## src/rtl/mips_pkg.sv

```systemverilog
// rtl/mips_pkg.sv - shared MDU op encodings, state type and width default
package mips_pkg;

    localparam int XLEN_DEFAULT = 32;

    localparam logic [2:0] MDU_MULT  = 3'd0;
    localparam logic [2:0] MDU_MULTU = 3'd1;
    localparam logic [2:0] MDU_DIV   = 3'd2;
    localparam logic [2:0] MDU_DIVU  = 3'd3;
    localparam logic [2:0] MDU_MTHI  = 3'd4;
    localparam logic [2:0] MDU_MTLO  = 3'd5;

    typedef enum logic [1:0] {
        ST_IDLE = 2'd0,
        ST_CALC = 2'd1,
        ST_FIX  = 2'd2
    } mdu_state_t;

endpackage

```

## src/rtl/mdu_seq_ctrl_if.sv

```systemverilog
// rtl/mdu_seq_ctrl_if.sv - issue/result interface between pipeline and MDU
interface mdu_seq_ctrl_if #(parameter int XLEN = mips_pkg::XLEN_DEFAULT);
    logic            start;
    logic [2:0]      op;
    logic [XLEN-1:0] rs_val;
    logic [XLEN-1:0] rt_val;
    logic            flush;
    logic            busy;
    logic            done;
    logic [XLEN-1:0] hi;
    logic [XLEN-1:0] lo;

    modport master (output start, op, rs_val, rt_val, flush,
                    input  busy, done, hi, lo);
    modport slave  (input  start, op, rs_val, rt_val, flush,
                    output busy, done, hi, lo);
endinterface

```

## src/rtl/mdu_iter_step.sv

```systemverilog
// rtl/mdu_iter_step.sv - one radix-2 shift-add or restoring shift-subtract step
module mdu_iter_step #(
    parameter int XLEN = mips_pkg::XLEN_DEFAULT
) (
    input  logic              is_div,
    input  logic [2*XLEN-1:0] acc_in,
    input  logic [XLEN-1:0]   operand,
    output logic [2*XLEN-1:0] acc_out
);
    logic [XLEN:0] sum;
    logic [XLEN:0] diff;

    // Multiply: add operand into the upper half when the next multiplier bit is set, then shift right.
    // Divide: shift left, trial-subtract the divisor from the partial remainder, keep it if non-negative.
    always_comb begin
        sum  = {1'b0, acc_in[2*XLEN-1:XLEN]} + (acc_in[0] ? {1'b0, operand} : '0);
        diff = acc_in[2*XLEN-1:XLEN-1] - {1'b0, operand};
        if (is_div) begin
            if (diff[XLEN])
                acc_out = {acc_in[2*XLEN-2:0], 1'b0};
            else
                acc_out = {diff[XLEN-1:0], acc_in[XLEN-2:0], 1'b1};
        end else begin
            acc_out = {sum, acc_in[XLEN-1:1]};
        end
    end
endmodule

```

## src/rtl/mdu_seq_ctrl.sv

```systemverilog
// rtl/mdu_seq_ctrl.sv - iterative MULT/DIV sequencer owning HI/LO; option MDU_ZERO_SKIP_EN
module mdu_seq_ctrl
    import mips_pkg::*;
#(
    parameter int XLEN = XLEN_DEFAULT
) (
    input  logic          clk,
    input  logic          rst_n,
    mdu_seq_ctrl_if.slave bus
);
    localparam int CNT_W = $clog2(XLEN);

    mdu_state_t        state;
    logic [CNT_W-1:0]  count;
    logic [2*XLEN-1:0] acc;
    logic [2*XLEN-1:0] acc_step;
    logic [2*XLEN-1:0] prod_fix;
    logic [XLEN-1:0]   opb;
    logic [XLEN-1:0]   dividend;
    logic [XLEN-1:0]   hi_q;
    logic [XLEN-1:0]   lo_q;
    logic [XLEN-1:0]   res_hi;
    logic [XLEN-1:0]   res_lo;
    logic [XLEN-1:0]   mag_a;
    logic [XLEN-1:0]   mag_b;
    logic              is_div;
    logic              neg_res;
    logic              neg_rem;
    logic              div_zero;
    logic              done_q;
    logic              op_div;
    logic              op_signed;
    logic              sign_a;
    logic              sign_b;
    logic              skip;

    // Decode the issuing op and form operand magnitudes for the unsigned datapath.
    always_comb begin
        op_div    = (bus.op == MDU_DIV) || (bus.op == MDU_DIVU);
        op_signed = (bus.op == MDU_MULT) || (bus.op == MDU_DIV);
        sign_a    = op_signed && bus.rs_val[XLEN-1];
        sign_b    = op_signed && bus.rt_val[XLEN-1];
        mag_a     = sign_a ? ('0 - bus.rs_val) : bus.rs_val;
        mag_b     = sign_b ? ('0 - bus.rt_val) : bus.rt_val;
`ifdef MDU_ZERO_SKIP_EN
        skip      = op_div ? (bus.rt_val == '0) : ((bus.rs_val == '0) || (bus.rt_val == '0));
`else
        skip      = 1'b0;
`endif
    end

    mdu_iter_step #(.XLEN(XLEN)) u_step (
        .is_div  (is_div),
        .acc_in  (acc),
        .operand (opb),
        .acc_out (acc_step)
    );

    // Sign-correct the finished accumulator; divide by zero bypasses the datapath result.
    always_comb begin
        prod_fix = neg_res ? ('0 - acc) : acc;
        res_hi   = prod_fix[2*XLEN-1:XLEN];
        res_lo   = prod_fix[XLEN-1:0];
        if (is_div) begin
            if (div_zero) begin
                res_hi = dividend;
                res_lo = '1;
            end else begin
                res_lo = neg_res ? ('0 - acc[XLEN-1:0]) : acc[XLEN-1:0];
                res_hi = neg_rem ? ('0 - acc[2*XLEN-1:XLEN]) : acc[2*XLEN-1:XLEN];
            end
        end
    end

    // Sequencer: issue/MTHI/MTLO in IDLE, XLEN steps in CALC, HI/LO write and done pulse in FIX.
    always_ff @(posedge clk or negedge rst_n) begin
        if (!rst_n) begin
            state    <= ST_IDLE;
            count    <= '0;
            acc      <= '0;
            opb      <= '0;
            dividend <= '0;
            hi_q     <= '0;
            lo_q     <= '0;
            is_div   <= 1'b0;
            neg_res  <= 1'b0;
            neg_rem  <= 1'b0;
            div_zero <= 1'b0;
            done_q   <= 1'b0;
        end else begin
            done_q <= 1'b0;
            case (state)
                ST_IDLE: begin
                    if (bus.start && !bus.flush) begin
                        if (bus.op <= MDU_DIVU) begin
                            count    <= '0;
                            acc      <= skip ? '0 : {{XLEN{1'b0}}, mag_a};
                            opb      <= mag_b;
                            dividend <= bus.rs_val;
                            is_div   <= op_div;
                            neg_res  <= sign_a ^ sign_b;
                            neg_rem  <= sign_a;
                            div_zero <= op_div && (bus.rt_val == '0);
                            state    <= skip ? ST_FIX : ST_CALC;
                        end else if (bus.op == MDU_MTHI) begin
                            hi_q <= bus.rs_val;
                        end else if (bus.op == MDU_MTLO) begin
                            lo_q <= bus.rs_val;
                        end
                    end
                end
                ST_CALC: begin
                    if (bus.flush) begin
                        state <= ST_IDLE;
                    end else begin
                        acc   <= acc_step;
                        count <= count + CNT_W'(1);
                        if (count == CNT_W'(XLEN - 1))
                            state <= ST_FIX;
                    end
                end
                ST_FIX: begin
                    if (!bus.flush) begin
                        hi_q   <= res_hi;
                        lo_q   <= res_lo;
                        done_q <= 1'b1;
                    end
                    state <= ST_IDLE;
                end
                default: state <= ST_IDLE;
            endcase
        end
    end

    assign bus.busy = (state != ST_IDLE);
    assign bus.done = done_q;
    assign bus.hi   = hi_q;
    assign bus.lo   = lo_q;

endmodule

```

## src/flat_wrapper.sv

```systemverilog
// flat-port wrapper written by rule: the top's interface ports become plain ports
module mdu_seq_ctrl_flat import mips_pkg::*;
#(
    parameter int XLEN = XLEN_DEFAULT
)
  (clk, rst_n, bus_start, bus_op, bus_rs_val, bus_rt_val, bus_flush, bus_busy, bus_done, bus_hi, bus_lo);
  mdu_seq_ctrl_if #(.XLEN(XLEN)) bus_i ();
  input  logic clk;
  input  logic rst_n;
  input wire logic [$bits(bus_i.start)-1:0] bus_start;
  input wire logic [$bits(bus_i.op)-1:0] bus_op;
  input wire logic [$bits(bus_i.rs_val)-1:0] bus_rs_val;
  input wire logic [$bits(bus_i.rt_val)-1:0] bus_rt_val;
  input wire logic [$bits(bus_i.flush)-1:0] bus_flush;
  output wire logic [$bits(bus_i.busy)-1:0] bus_busy;
  output wire logic [$bits(bus_i.done)-1:0] bus_done;
  output wire logic [$bits(bus_i.hi)-1:0] bus_hi;
  output wire logic [$bits(bus_i.lo)-1:0] bus_lo;
  assign bus_i.start = bus_start;
  assign bus_i.op = bus_op;
  assign bus_i.rs_val = bus_rs_val;
  assign bus_i.rt_val = bus_rt_val;
  assign bus_i.flush = bus_flush;
  assign bus_busy = bus_i.busy;
  assign bus_done = bus_i.done;
  assign bus_hi = bus_i.hi;
  assign bus_lo = bus_i.lo;
  mdu_seq_ctrl #(.XLEN(XLEN)) u_core (.clk(clk), .rst_n(rst_n), .bus(bus_i));
endmodule
```

## config.mk

```make
export PLATFORM = asap7
export DESIGN_NAME = mdu_seq_ctrl_flat
export DESIGN_NICKNAME = d
export VERILOG_FILES = /design/src/rtl/mips_pkg.sv /design/src/rtl/mdu_seq_ctrl_if.sv /design/src/rtl/mdu_iter_step.sv /design/src/rtl/mdu_seq_ctrl.sv /design/src/flat_wrapper.sv
export SDC_FILE = /design/constraint.sdc
export NUM_CORES = 1
export LEC_CHECK = 0
export ABC_AREA = 1
export BUFFER_PORTS_ARGS = -buffer_cell BUFx3_ASAP7_75t_R
export CAP_MARGIN = 20
export CORE_ASPECT_RATIO = 1.75
export CORE_UTILIZATION = 58
export CORNER = BC
export CTS_BUF_LIST = BUFx8_ASAP7_75t_R
export DETAILED_ROUTE_END_ITERATION = 8
export GPL_TIMING_DRIVEN = 1
export PLACE_DENSITY = 0.9
export SLEW_MARGIN = 25
export SYNTH_ARGS = -nofsm -noshare
export SYNTH_HDL_FRONTEND = slang
export SYNTH_HIERARCHICAL = 1
export SYNTH_MINIMUM_KEEP_SIZE = 0
export SYNTH_SLANG_ARGS = --single-unit
export TNS_END_PERCENT = 30
```

## constraint.sdc

```tcl
# times in ps, capacitances in fF
create_clock -name clk -period 340 [get_ports clk]
set_clock_uncertainty 10 [all_clocks]
set_input_delay 85 -clock clk [delete_from_list [all_inputs] [get_ports clk]]
set_output_delay 85 -clock clk [all_outputs]
set_load 10 [all_outputs]
```

=== Word-level counts from Yosys, hierarchy flattened ===
Index checks and enable logic that the tools add are counted.
Widths: inputs -> output; s select.

* $mul: 0
* Add/subtract/negate cells: 8
* Order comparisons: 1
* Reduce and logical (&&, ||, !) cells: 18
* Eq/ne operators: 16
* Multiplexer cells: 38
* Divide/modulo/power cells: 0
* Shift-type cells: 0
* Bitwise operators: 1

{| class="wikitable"
|+ Operators with widths
! kind !! count
|-
| $mux 32 || 18
|-
| $mux 64 || 6
|-
| $pmux 32 s2 || 2
|-
| $pmux 64 s2 || 1
|-
| $sub 1x32->32 const A || 4
|-
| $sub 1x64->64 const A || 1
|-
| $add 32x33->33 || 1
|-
| $sub 33x32->33 || 1
|-
| $logic_not 32->1 || 1
|-
| $mux 5 || 3
|-
| $pmux 5 s2 || 1
|-
| $mux 2 || 4
|-
| $ne 2x1->1 const B || 4
|-
| $ne 2x2->1 const B || 4
|-
| $eq 3x2->1 const B || 2
|-
| $eq 3x3->1 const B || 2
|-
| $reduce_and 3->1 || 2
|-
| $reduce_and 6->1 || 1
|-
| $reduce_bool 2->1 || 3
|-
| $add 5x1->5 const B || 1
|-
| $eq 5x5->1 const B || 1
|-
| $reduce_and 5->1 || 1
|-
| $logic_and 1x1->1 || 4
|-
| $pmux 2 s2 || 1
|-
| other kinds (11) || 13
|}

* Memories: 0
* Bits in writable memories: 0
* Latch bits: 0
* Bits in read-only memories: 0
* Output and inout bits: 66
* Register bits after elaboration: 204

=== Depth between registers and ports, before layout ===
Gate-level depths: netlist of the first run.

* Depth in word-level cells: 7
* Gate-level depth with buffers: 18

=== Hierarchy ===
The synthesis of the first run kept the hierarchy.

{| class="wikitable"
|+ By module, submodules not included
! module !! instances !! area each (um^2) !! cells an instance !! sequential area each (um^2)
|-
| mdu_seq_ctrl || 1 || 243.034 || 1952 || 77.332
|-
| mdu_iter_step || 1 || 114.001 || 1153 || 0.000
|}

=== Worst setup path after synthesis of the first run ===
OpenSTA, ideal clock, no wires.

* Kind: reg-to-reg
* Start: reg u_core.acc[40]
* End: reg u_core.acc[61]
* Data arrival time: 313.1 ps
* Library setup time: 14.8 ps
* Setup slack: 2.2 ps
* Stages on the path, launching flop included: 16
* Path through: DFFASRHQNx1 -> INVx1 -> BUFx2 -> XNOR2x2 -> NAND2x1 -> NOR2x1 -> NAND2x1 -> AOI21x1 -> OAI21x1 -> NAND2x1 -> XOR2x2 -> BUFx6f -> NOR2x1 -> OAI21x1 -> AND3x1 -> AO21x1

* Word-level cells in the longest chain between the ends: 5
* Elaborated cells on any way between the ends: 6

{| class="wikitable"
|+ Ends and longest elaborated chain
! item !! line !! RTL
|-
| start, declared || mdu_seq_ctrl.sv:15 || <nowiki>logic [2*XLEN-1:0] acc;</nowiki>
|-
| start signal, assigned || mdu_seq_ctrl.sv:97 || <nowiki>acc <= skip ? '0 : {{XLEN{1'b0}}, mag_a};</nowiki>
|-
| start signal, assigned || mdu_seq_ctrl.sv:116 || <nowiki>acc <= acc_step;</nowiki>
|-
| $sub 33x32->33 || mdu_iter_step.sv:17 || <nowiki>diff = acc_in[2*XLEN-1:XLEN-1] - {1'b0, operand};</nowiki>
|-
| $mux 64 || mdu_iter_step.sv:19 || <nowiki>if (diff[XLEN])</nowiki>
|-
| $mux 64 (*) || mdu_iter_step.sv:18 || <nowiki>if (is_div) begin</nowiki>
|-
| net u_core.acc_step[61] || mdu_seq_ctrl.sv:16 || <nowiki>logic [2*XLEN-1:0] acc_step;</nowiki>
|-
| $mux 64 (*) || mdu_seq_ctrl.sv:113 || <nowiki>if (bus.flush) begin</nowiki>
|-
| $pmux 64 s2 (*) || mdu_seq_ctrl.sv:92 || <nowiki>case (state)</nowiki>
|}

Mark *: on every way through the listed nets, which the timed path passes. The rest lies on a longest branch. The select of a mux whose other input is x is not followed.
A chain may end at the register's enable or synchronous reset.

=== Worst setup path after layout of the first run ===
* Start: reg u_core.acc[0]
* End: reg u_core.acc[61]

* Word-level cells in the longest chain between the ends: 5

{| class="wikitable"
|+ Ends and longest elaborated chain
! item !! line !! RTL
|-
| $mux 32 || mdu_iter_step.sv:16 || <nowiki>sum = {1'b0, acc_in[2*XLEN-1:XLEN]} + (acc_in[0] ? {1'b0, operand} : '0);</nowiki>
|-
| $add 32x33->33 || mdu_iter_step.sv:16 ||
|-
| $mux 64 || mdu_iter_step.sv:18 ||
|-
| net u_core.acc_step[61] || mdu_seq_ctrl.sv:16 ||
|-
| $mux 64 || mdu_seq_ctrl.sv:113 ||
|-
| $pmux 64 s2 || mdu_seq_ctrl.sv:92 ||
|}

The timed path passes the listed nets, and every way through them passes these cells. The select of a mux whose other input is x is not followed.

==> impl_metrics.csv, run 1 <==
group,metric,value,unit
synth,ys_types,48,
global_routing,grt_usage,15.91,%
placement,globalplace.congestion,0.7150,
floorplanning,die_width,20.76,µm
detailed_routing,via_per_inst,7.698,
detailed_routing,wl_m3,5368,µm
synth,avgSynthCellArea,0.1150,µm²
cells_and_area,multi_input_area,246.2,µm²
detailed_routing,routedWlPerCell,2.598,µm
min_path,hold_path_depth,3,
synth,synth.yosys.warnings,34,
setup_path,cp_common_cell,"NAND2x1",
cts,cts_tree,"built",
floorplanning,core,610.4,µm²
placement,io_buffers,136,
cells_and_area,antenna_cells,0,
cells_and_area,drive_gt1_share,24.45,%
setup_path,cp_cell_sequence,"INVx3 > BUFx10 > NAND2x1 > NOR2x1 > NOR2x2 > NAND2x1 > NOR2x1 > NAND2x1 > INVx1 > AND2x2 > OAI21x1 > NAND2x1 > OAI21x1 > AND3x1 > AO21x1",
timing,setup_violations,5,
setup_path,crit_slowest_cell,"DFFASRHQNx1",
detailed_routing,totalWireLength,9694,µm
cells_and_area,layout.nets,3549,
cells_and_area,fin_cells,3731,
cts,clockRootBuffer,"BUFx8",
setup_path,cp-end-kind,"flip-flop",
placement,pre_cts_ws,7.857,ps
cts,h-tree-depth,1,
placement,dp_cells,3680,
timing,timing.final.ws_setup,-2.423,ps
placement,dpl-instance-area,384.8,µm²
synth,ys_seq_elements,204,
detailed_routing,wl_m4,796,µm
synth,syn_area,357.0,µm²
timing,max_freq,2920,MHz
timing,finalCritPeriodShare,100.7,%
floorplanning,dieHeight,34.82,µm
detailed_routing,first_pass_iters,4,
cells_and_area,fill_cells,2947,
global_routing,grt_pass1_vias,26830,
setup_path,startpoint_type,"flip-flop",
setup_path,critPathMaxFanout,23,
min_path,worstHoldStart,"bus_rt_val[27]",
setup_path,required,379,ps
timing,slew_violations,0,
cells_and_area,syn_to_final_growth,9.878,%
detailed_routing,top_layer,"M7",
synth,ys_seq_area_share,21.66,%
power_and_ir_drop,p_total,7.295,mW
global_routing,overflow,0,
detailed_routing,drt_iter0_markers,627,
setup_path,critPathMaxStageDelay,49,ps
synth,syn_inst,3105,
global_routing,grt_pass1_wl,14430,µm
setup_path,reg2reg_to,"u_core/acc[61]",
floorplanning,std_cell_rows,121,
floorplanning,dieArea,722.7,µm²
detailed_routing,wl_m2,2444,µm
setup_path,cp_num_buf_inv,3,
min_path,hold_path_class,"in2reg",
min_path,min_to,"u_core/opb[27]",
setup_path,crit_family,"simple AND/OR/NAND/NOR gates",
status,status,"complete, but fails checks",
timing,slew_headroom,14.01,%
setup_path,r2r-start,"u_core/acc[0]",
job,maxCapViolations,0,
setup_path,r2r_setup_slack,-2,ps
setup_path,rr_worst_depth,15,
timing,rsz0062_at_grt,"true",
timing,hold_viol_final,0,
detailed_routing,drc,0,
detailed_routing,ant_nets,0,
detailed_routing,dr_total_vias,28720,
cts,cts_made_buffers,23,
setup_path,crit_type,"reg2reg",
timing,finalCriticalPeriod,342.4,ps
cts,clock_path_buffers,3,
global_routing,grt_max_degree,67,
cells_and_area,final_area,392.3,µm²
power_and_ir_drop,power.density,18590,nW/µm²
floorplanning,start_util,58.49,%
cts,cts.sinks,204,
placement,dp_hpwl,8118,µm
cts,clk_latency,69,ps
cts,path_clk_slew,13,ps
power_and_ir_drop,p_leak,236.6,nW
floorplanning,io_pins,137,
cells_and_area,register_area,77.33,µm²
setup_path,crit_cells,15,
setup_path,arrival,382,ps
status,failed_checks,"negative setup slack",
timing,worst_pin_slew,275.2,ps
power_and_ir_drop,vdd_drop_max,5.861,mV
[kinds of logic after synthesis]
kind of cell	Yosys count	share of synthesized area [%]
buffers and inverters	606	9.539
XOR/XNOR	170	7.653
other	1	0.01225
AO/OA/AOI/OAI	1033	31.97
adder cells (fa/ha/maj)	3	0.1511
AND/OR/NAND/NOR	1088	29.01
flip-flops	204	21.66
[Yosys cell counts, drive strengths merged]
cell type / n / share of area [%]
XNOR2: 23 / 1.0
OA211: 4 / 0.13
NAND3: 26 / 1.3
XOR2: 147 / 6.6
OR5: 1 / 0.033
AND5: 1 / 0.033
AOI211: 8 / 0.39
AND3: 46 / 1.2
OR4: 16 / 0.46
AO221: 1 / 0.041
OA21: 118 / 3.4
MAJ: 1 / 0.037
AND2: 117 / 2.9
DFFASRHQN: 204 / 22
AND4: 13 / 0.37
AO22: 35 / 1.3
TIEHI: 1 / 0.012
AO21: 239 / 5.9
AO32: 10 / 0.33
OAI22: 5 / 0.20
INV: 459 / 5.7
FA: 2 / 0.11
AOI22: 37 / 1.5
OR2: 12 / 0.29
NOR2: 455 / 12
BUF: 147 / 3.8
OAI21: 322 / 11
AOI21: 253 / 8.3
AO31: 1 / 0.065
NAND2: 386 / 10
NOR3: 15 / 0.67
[where the power goes]
part           internal, mW  leakage [nW]  switching [mW]  total, mW
Combinational          1.98           208            3.25       5.22
Clock                 0.405          4.86           0.344      0.749
Sequential             1.10          23.5           0.219       1.32
[worst max path at each step]
stage,startpoint,endpoint,slack [ps]
after detailed placement,u_core/acc[0],u_core/acc[61],8
after global routing,u_core/acc[0],u_core/acc[61],-5
final,u_core/acc[0],u_core/acc[61],-2
after CTS,u_core/acc[0],u_core/acc[61],0.5
after global placement,u_core/acc[0],u_core/acc[61],12
after floorplan,u_core/acc[40],u_core/acc[61],2
[state kept, by name (all words and copies together), names as in the netlist, 2 cells and up]
register         flops
u_core/state         2
u_core/count         5
u_core/opb          32
u_core/dividend     32
u_core/bus.hi       32
u_core/bus.lo       32
u_core/acc          64
[area by class of cell]
class,instances,area share (%)
sequential,204,19.71
clock inverter,8,0.1264
tap,242,1.799
multi-input combinational,2295,62.75
tie,204,2.275
timing repair buffer,289,6.775
inverter,459,5.225
clock buffer,30,1.338
[layout by cell type (no fill, tap or decap), types with 48 or more instances in the layout]
| master | count |
|---|---|
| NOR2x1 | 420 |
| AND2x2 | 116 |
| NAND2x1 | 339 |
| INVx1 | 440 |
| NAND2x2 | 48 |
| TIEHIx1 | 204 |
| OA21x2 | 118 |
| OAI21x1 | 322 |
| XOR2x2 | 145 |
| BUFx3 | 266 |
| DFFASRHQNx1 | 204 |
| AO21x1 | 239 |
| AOI21x1 | 253 |
[tightest hold or removal path, cell delays in order]
cell and delay (ps):
BUFx3 11, OAI21x1 5, AOI21x1 6
[through the flow]
stage	TNS (ps)	util, %	hold WS [ps]
after floorplan	0	-	26.88
after global placement	0	63.05	27.95
after detailed placement	0	63.05	28.19
after CTS	0	63.99	13.59
after global routing	-12.60	64.27	14.61
final	-8.672	64.27	17.82
[metal layers]
| layer | up-vias | track usage (%) |
|---|---|---|
| M7 | - | 1.050 |
| M6 | 17 | 0.05163 |
| M5 | 21 | 10.25 |
| M4 | 458 | 1.943 |
| M3 | 2117 | 37.49 |
| M2 | 15570 | 26.44 |
| M1 | 10540 | - |
[what timing repair did]
action	in CTS	in global routing
setup buffers	0	12
setup endpoints to repair	0	28
resized for setup	0	14
hold buffers	0	0
Note: power is estimated with default switching activity, not from simulation.
==> inputs of run 2 (changes only) <==
SKIP_LAST_GASP = 1   (was not set)
==> run 2 against run 1 <==
  * The flow still finishes with violations (negative setup slack)
  * First-iteration DRC count fell by 0.48%
  * Critical path depth is 1 lower
  * Die area stayed put
  * Clock-buffer cell count is the same
  * Sequential power about the same
  * Combinational power about the same
  * Total power barely moved
  * Wire length is 0.12% lower
  * Final cell count stayed put
  * Maximum frequency up 0.55%
  * Via count fell by 0.49%
  * Setup slack better by 1.9 ps
  * Critical endpoint is now u_core/acc[58]
  * Largest power group unchanged
==> impl_metrics.csv, run 2 (same netlist as run 1, synthesis figures left out) <==
group,metric,value,unit
timing,max_freq,2937,MHz
setup_path,crit_type,"reg2reg",
timing,worst_pin_slew,300.8,ps
cts,clockRootBuffer,"BUFx8",
floorplanning,dieHeight,34.82,µm
power_and_ir_drop,pwr-share-seq,18.1,%
global_routing,grt_pass1_vias,26830,
placement,io_buffers,136,
cts,ctsHoldBuffers,0,
cts,path_clk_slew,13,ps
timing,hold_viol_final,0,
min_path,min_to,"u_core/opb[27]",
detailed_routing,dr_total_vias,28580,
min_path,worstHoldStart,"bus_rt_val[27]",
cells_and_area,max_flop_register,"u_core/acc",
cells_and_area,most-common-layout-cells,"440 x INVx1, 420 x NOR2x1, 340 x NAND2x1, 322 x OAI21x1, 267 x BUFx3",
cells_and_area,drive_gt1_share,24.42,%
power_and_ir_drop,power_frac_comb,71.6,%
setup_path,startpoint_type,"flip-flop",
status,failed_checks,"negative setup slack",
cells_and_area,final_area,392.2,µm²
cts,clock_path_buffers,3,
setup_path,required,388,ps
setup_path,r2r_setup_slack,-0.5,ps
timing,finalCritPeriodShare,100.2,%
cells_and_area,layout.nets,3549,
global_routing,overflow,0,
detailed_routing,drt_iter0_markers,624,
detailed_routing,ant_nets,0,
floorplanning,dieArea,722.7,µm²
power_and_ir_drop,p_leak,236.6,nW
cells_and_area,fin_cells,3731,
power_and_ir_drop,power.density,18590,nW/µm²
setup_path,rr_worst_depth,14,
cells_and_area,layout_commonest_cell,"INVx1",
cells_and_area,syn_to_final_growth,9.854,%
placement,dp_cells,3680,
setup_path,reg2reg_to,"u_core/acc[58]",
detailed_routing,routedWlPerCell,2.595,µm
cells_and_area,largest_reg_flops,64,
power_and_ir_drop,vdd_drop_max,5.849,mV
detailed_routing,totalWireLength,9682,µm
timing,hold_ws,17.70,ps
placement,dpl-instance-area,384.8,µm²
floorplanning,io_pins,137,
cts,cts.sinks,204,
cts,cts_made_buffers,23,
cells_and_area,antenna_cells,0,
status,status,"complete, but fails checks",
detailed_routing,first_pass_iters,4,
timing,slew_violations,0,
floorplanning,start_util,58.49,%
power_and_ir_drop,clkPwrFrac,10.3,%
timing,setup_violations,1,
global_routing,grt_pass1_wl,14430,µm
timing,slew_headroom,5.999,%
power_and_ir_drop,switching_share,52.22,%
power_and_ir_drop,p_int,3.484,mW
power_and_ir_drop,p_total,7.291,mW
setup_path,r2r-start,"u_core/acc[0]",
min_path,hold_path_depth,3,
setup_path,arrival,388,ps
floorplanning,die_width,20.76,µm
cells_and_area,register_area,77.33,µm²
setup_path,critPathMaxFanout,23,
cts,h-tree-depth,1,
global_routing,grt_usage,15.91,%
floorplanning,core,610.4,µm²
cts,cts_tree,"built",
global_routing,grt_max_degree,67,
placement,dp_hpwl,8118,µm
placement,globalplace.congestion,0.7150,
floorplanning,std_cell_rows,121,
setup_path,critPathMaxStageDelay,49,ps
setup_path,cp_cell_sequence,"INVx3 > BUFx10 > AND3x1 > NOR2x1 > NAND2x1 > NOR2x1 > BUFx3 > NAND2x1 > NOR2x1 > NAND2x1 > AOI21x1 > OAI21x1 > OAI21x1 > AO22x1",
setup_path,cp-end-kind,"flip-flop",
cells_and_area,multi_input_area,246.1,µm²
timing,timing.final.ws_setup,-0.5417,ps
power_and_ir_drop,switchingPower,3.807,mW
detailed_routing,drc,0,
cts,clk_latency,68,ps
timing,finalCriticalPeriod,340.5,ps
min_path,hold_path_class,"in2reg",
cells_and_area,fill_cells,2947,
cells_and_area,fin_util,64.26,%
job,maxCapViolations,0,
setup_path,crit_slowest_cell,"DFFASRHQNx1",
timing,rsz0062_at_grt,"true",
detailed_routing,via_per_inst,7.660,
## run 2: changes by cell type in the layout (fill, tap and decap cells not counted)
cell and delta:
BUFx3 +1, BUFx4f -1, NAND2x1 +1, NAND2x2 -1
## run 2: worst max-delay path: cells and delay by family (launching register included)
kind | cells | cell delay (ps)
buffers and inverters | 3 | 62
DFF | 1 | 49
and+or+nand+nor | 7 | 138
AOI/OAI and AO/OA | 4 | 52
## run 2: timing repair
item	4_1_cts	5_1_grt
gates resized for setup	0	12
setup buffers	0	12
endpoints found under the setup margin	0	28
## run 2: area by class of cell
cell class,count,share of cell area (%)
multi-input combinational,2295,62.75
sequential,204,19.72
timing repair buffer,289,6.769
inverter,459,5.227
tie,204,2.275
tap,242,1.799
clock buffer,30,1.338
clock inverter,8,0.1264
## run 2: how the worst max path moves through the flow
| stage | start | to | slack, ps | cells past startpoint |
|---|---|---|---|---|
| 2_1_floorplan | u_core/acc[40] | u_core/acc[61] | 2 | 15 |
| 3_3_place_gp | u_core/acc[0] | u_core/acc[61] | 12 | 14 |
| 3_5_place_dp | u_core/acc[0] | u_core/acc[61] | 8 | 16 |
| 4_1_cts | u_core/acc[0] | u_core/acc[61] | 0.5 | 16 |
| 5_1_grt | u_core/acc[0] | u_core/acc[61] | -5 | 15 |
| 6_report | u_core/acc[0] | u_core/acc[58] | -0.5 | 14 |
## run 2: power by group through the flow
stage / sequential, mW / clock (mW) / combinational, mW
6_report: 1.32 / 0.749 / 5.22
5_1_grt: 1.33 / 0.775 / 5.35
4_1_cts: 1.32 / 0.745 / 5.11
3_5_place_dp: 1.34 / 0 / 5.10
3_3_place_gp: 1.33 / 0 / 5.05
2_1_floorplan: 1.32 / 0 / 4.35
## run 2: metrics by stage
stage          worst slack (ps)  setup TNS [ps]
2_1_floorplan             2.156               0
3_3_place_gp              11.97               0
3_5_place_dp              7.857               0
4_1_cts                  0.4821               0
5_1_grt                  -5.219          -14.21
6_report                -0.5417         -0.5417
## run 2: routing by layer
metal | share of wire (%) | wire length, µm | global-route usage, %
M4 | 8.2 | 790 | 1.943
M5 | 10 | 994 | 10.25
M2 | 25 | 2434 | 26.44
M3 | 56 | 5382 | 37.49
M7 | 0.77 | 75 | 1.050
M6 | 0.041 | 4 | 0.05163
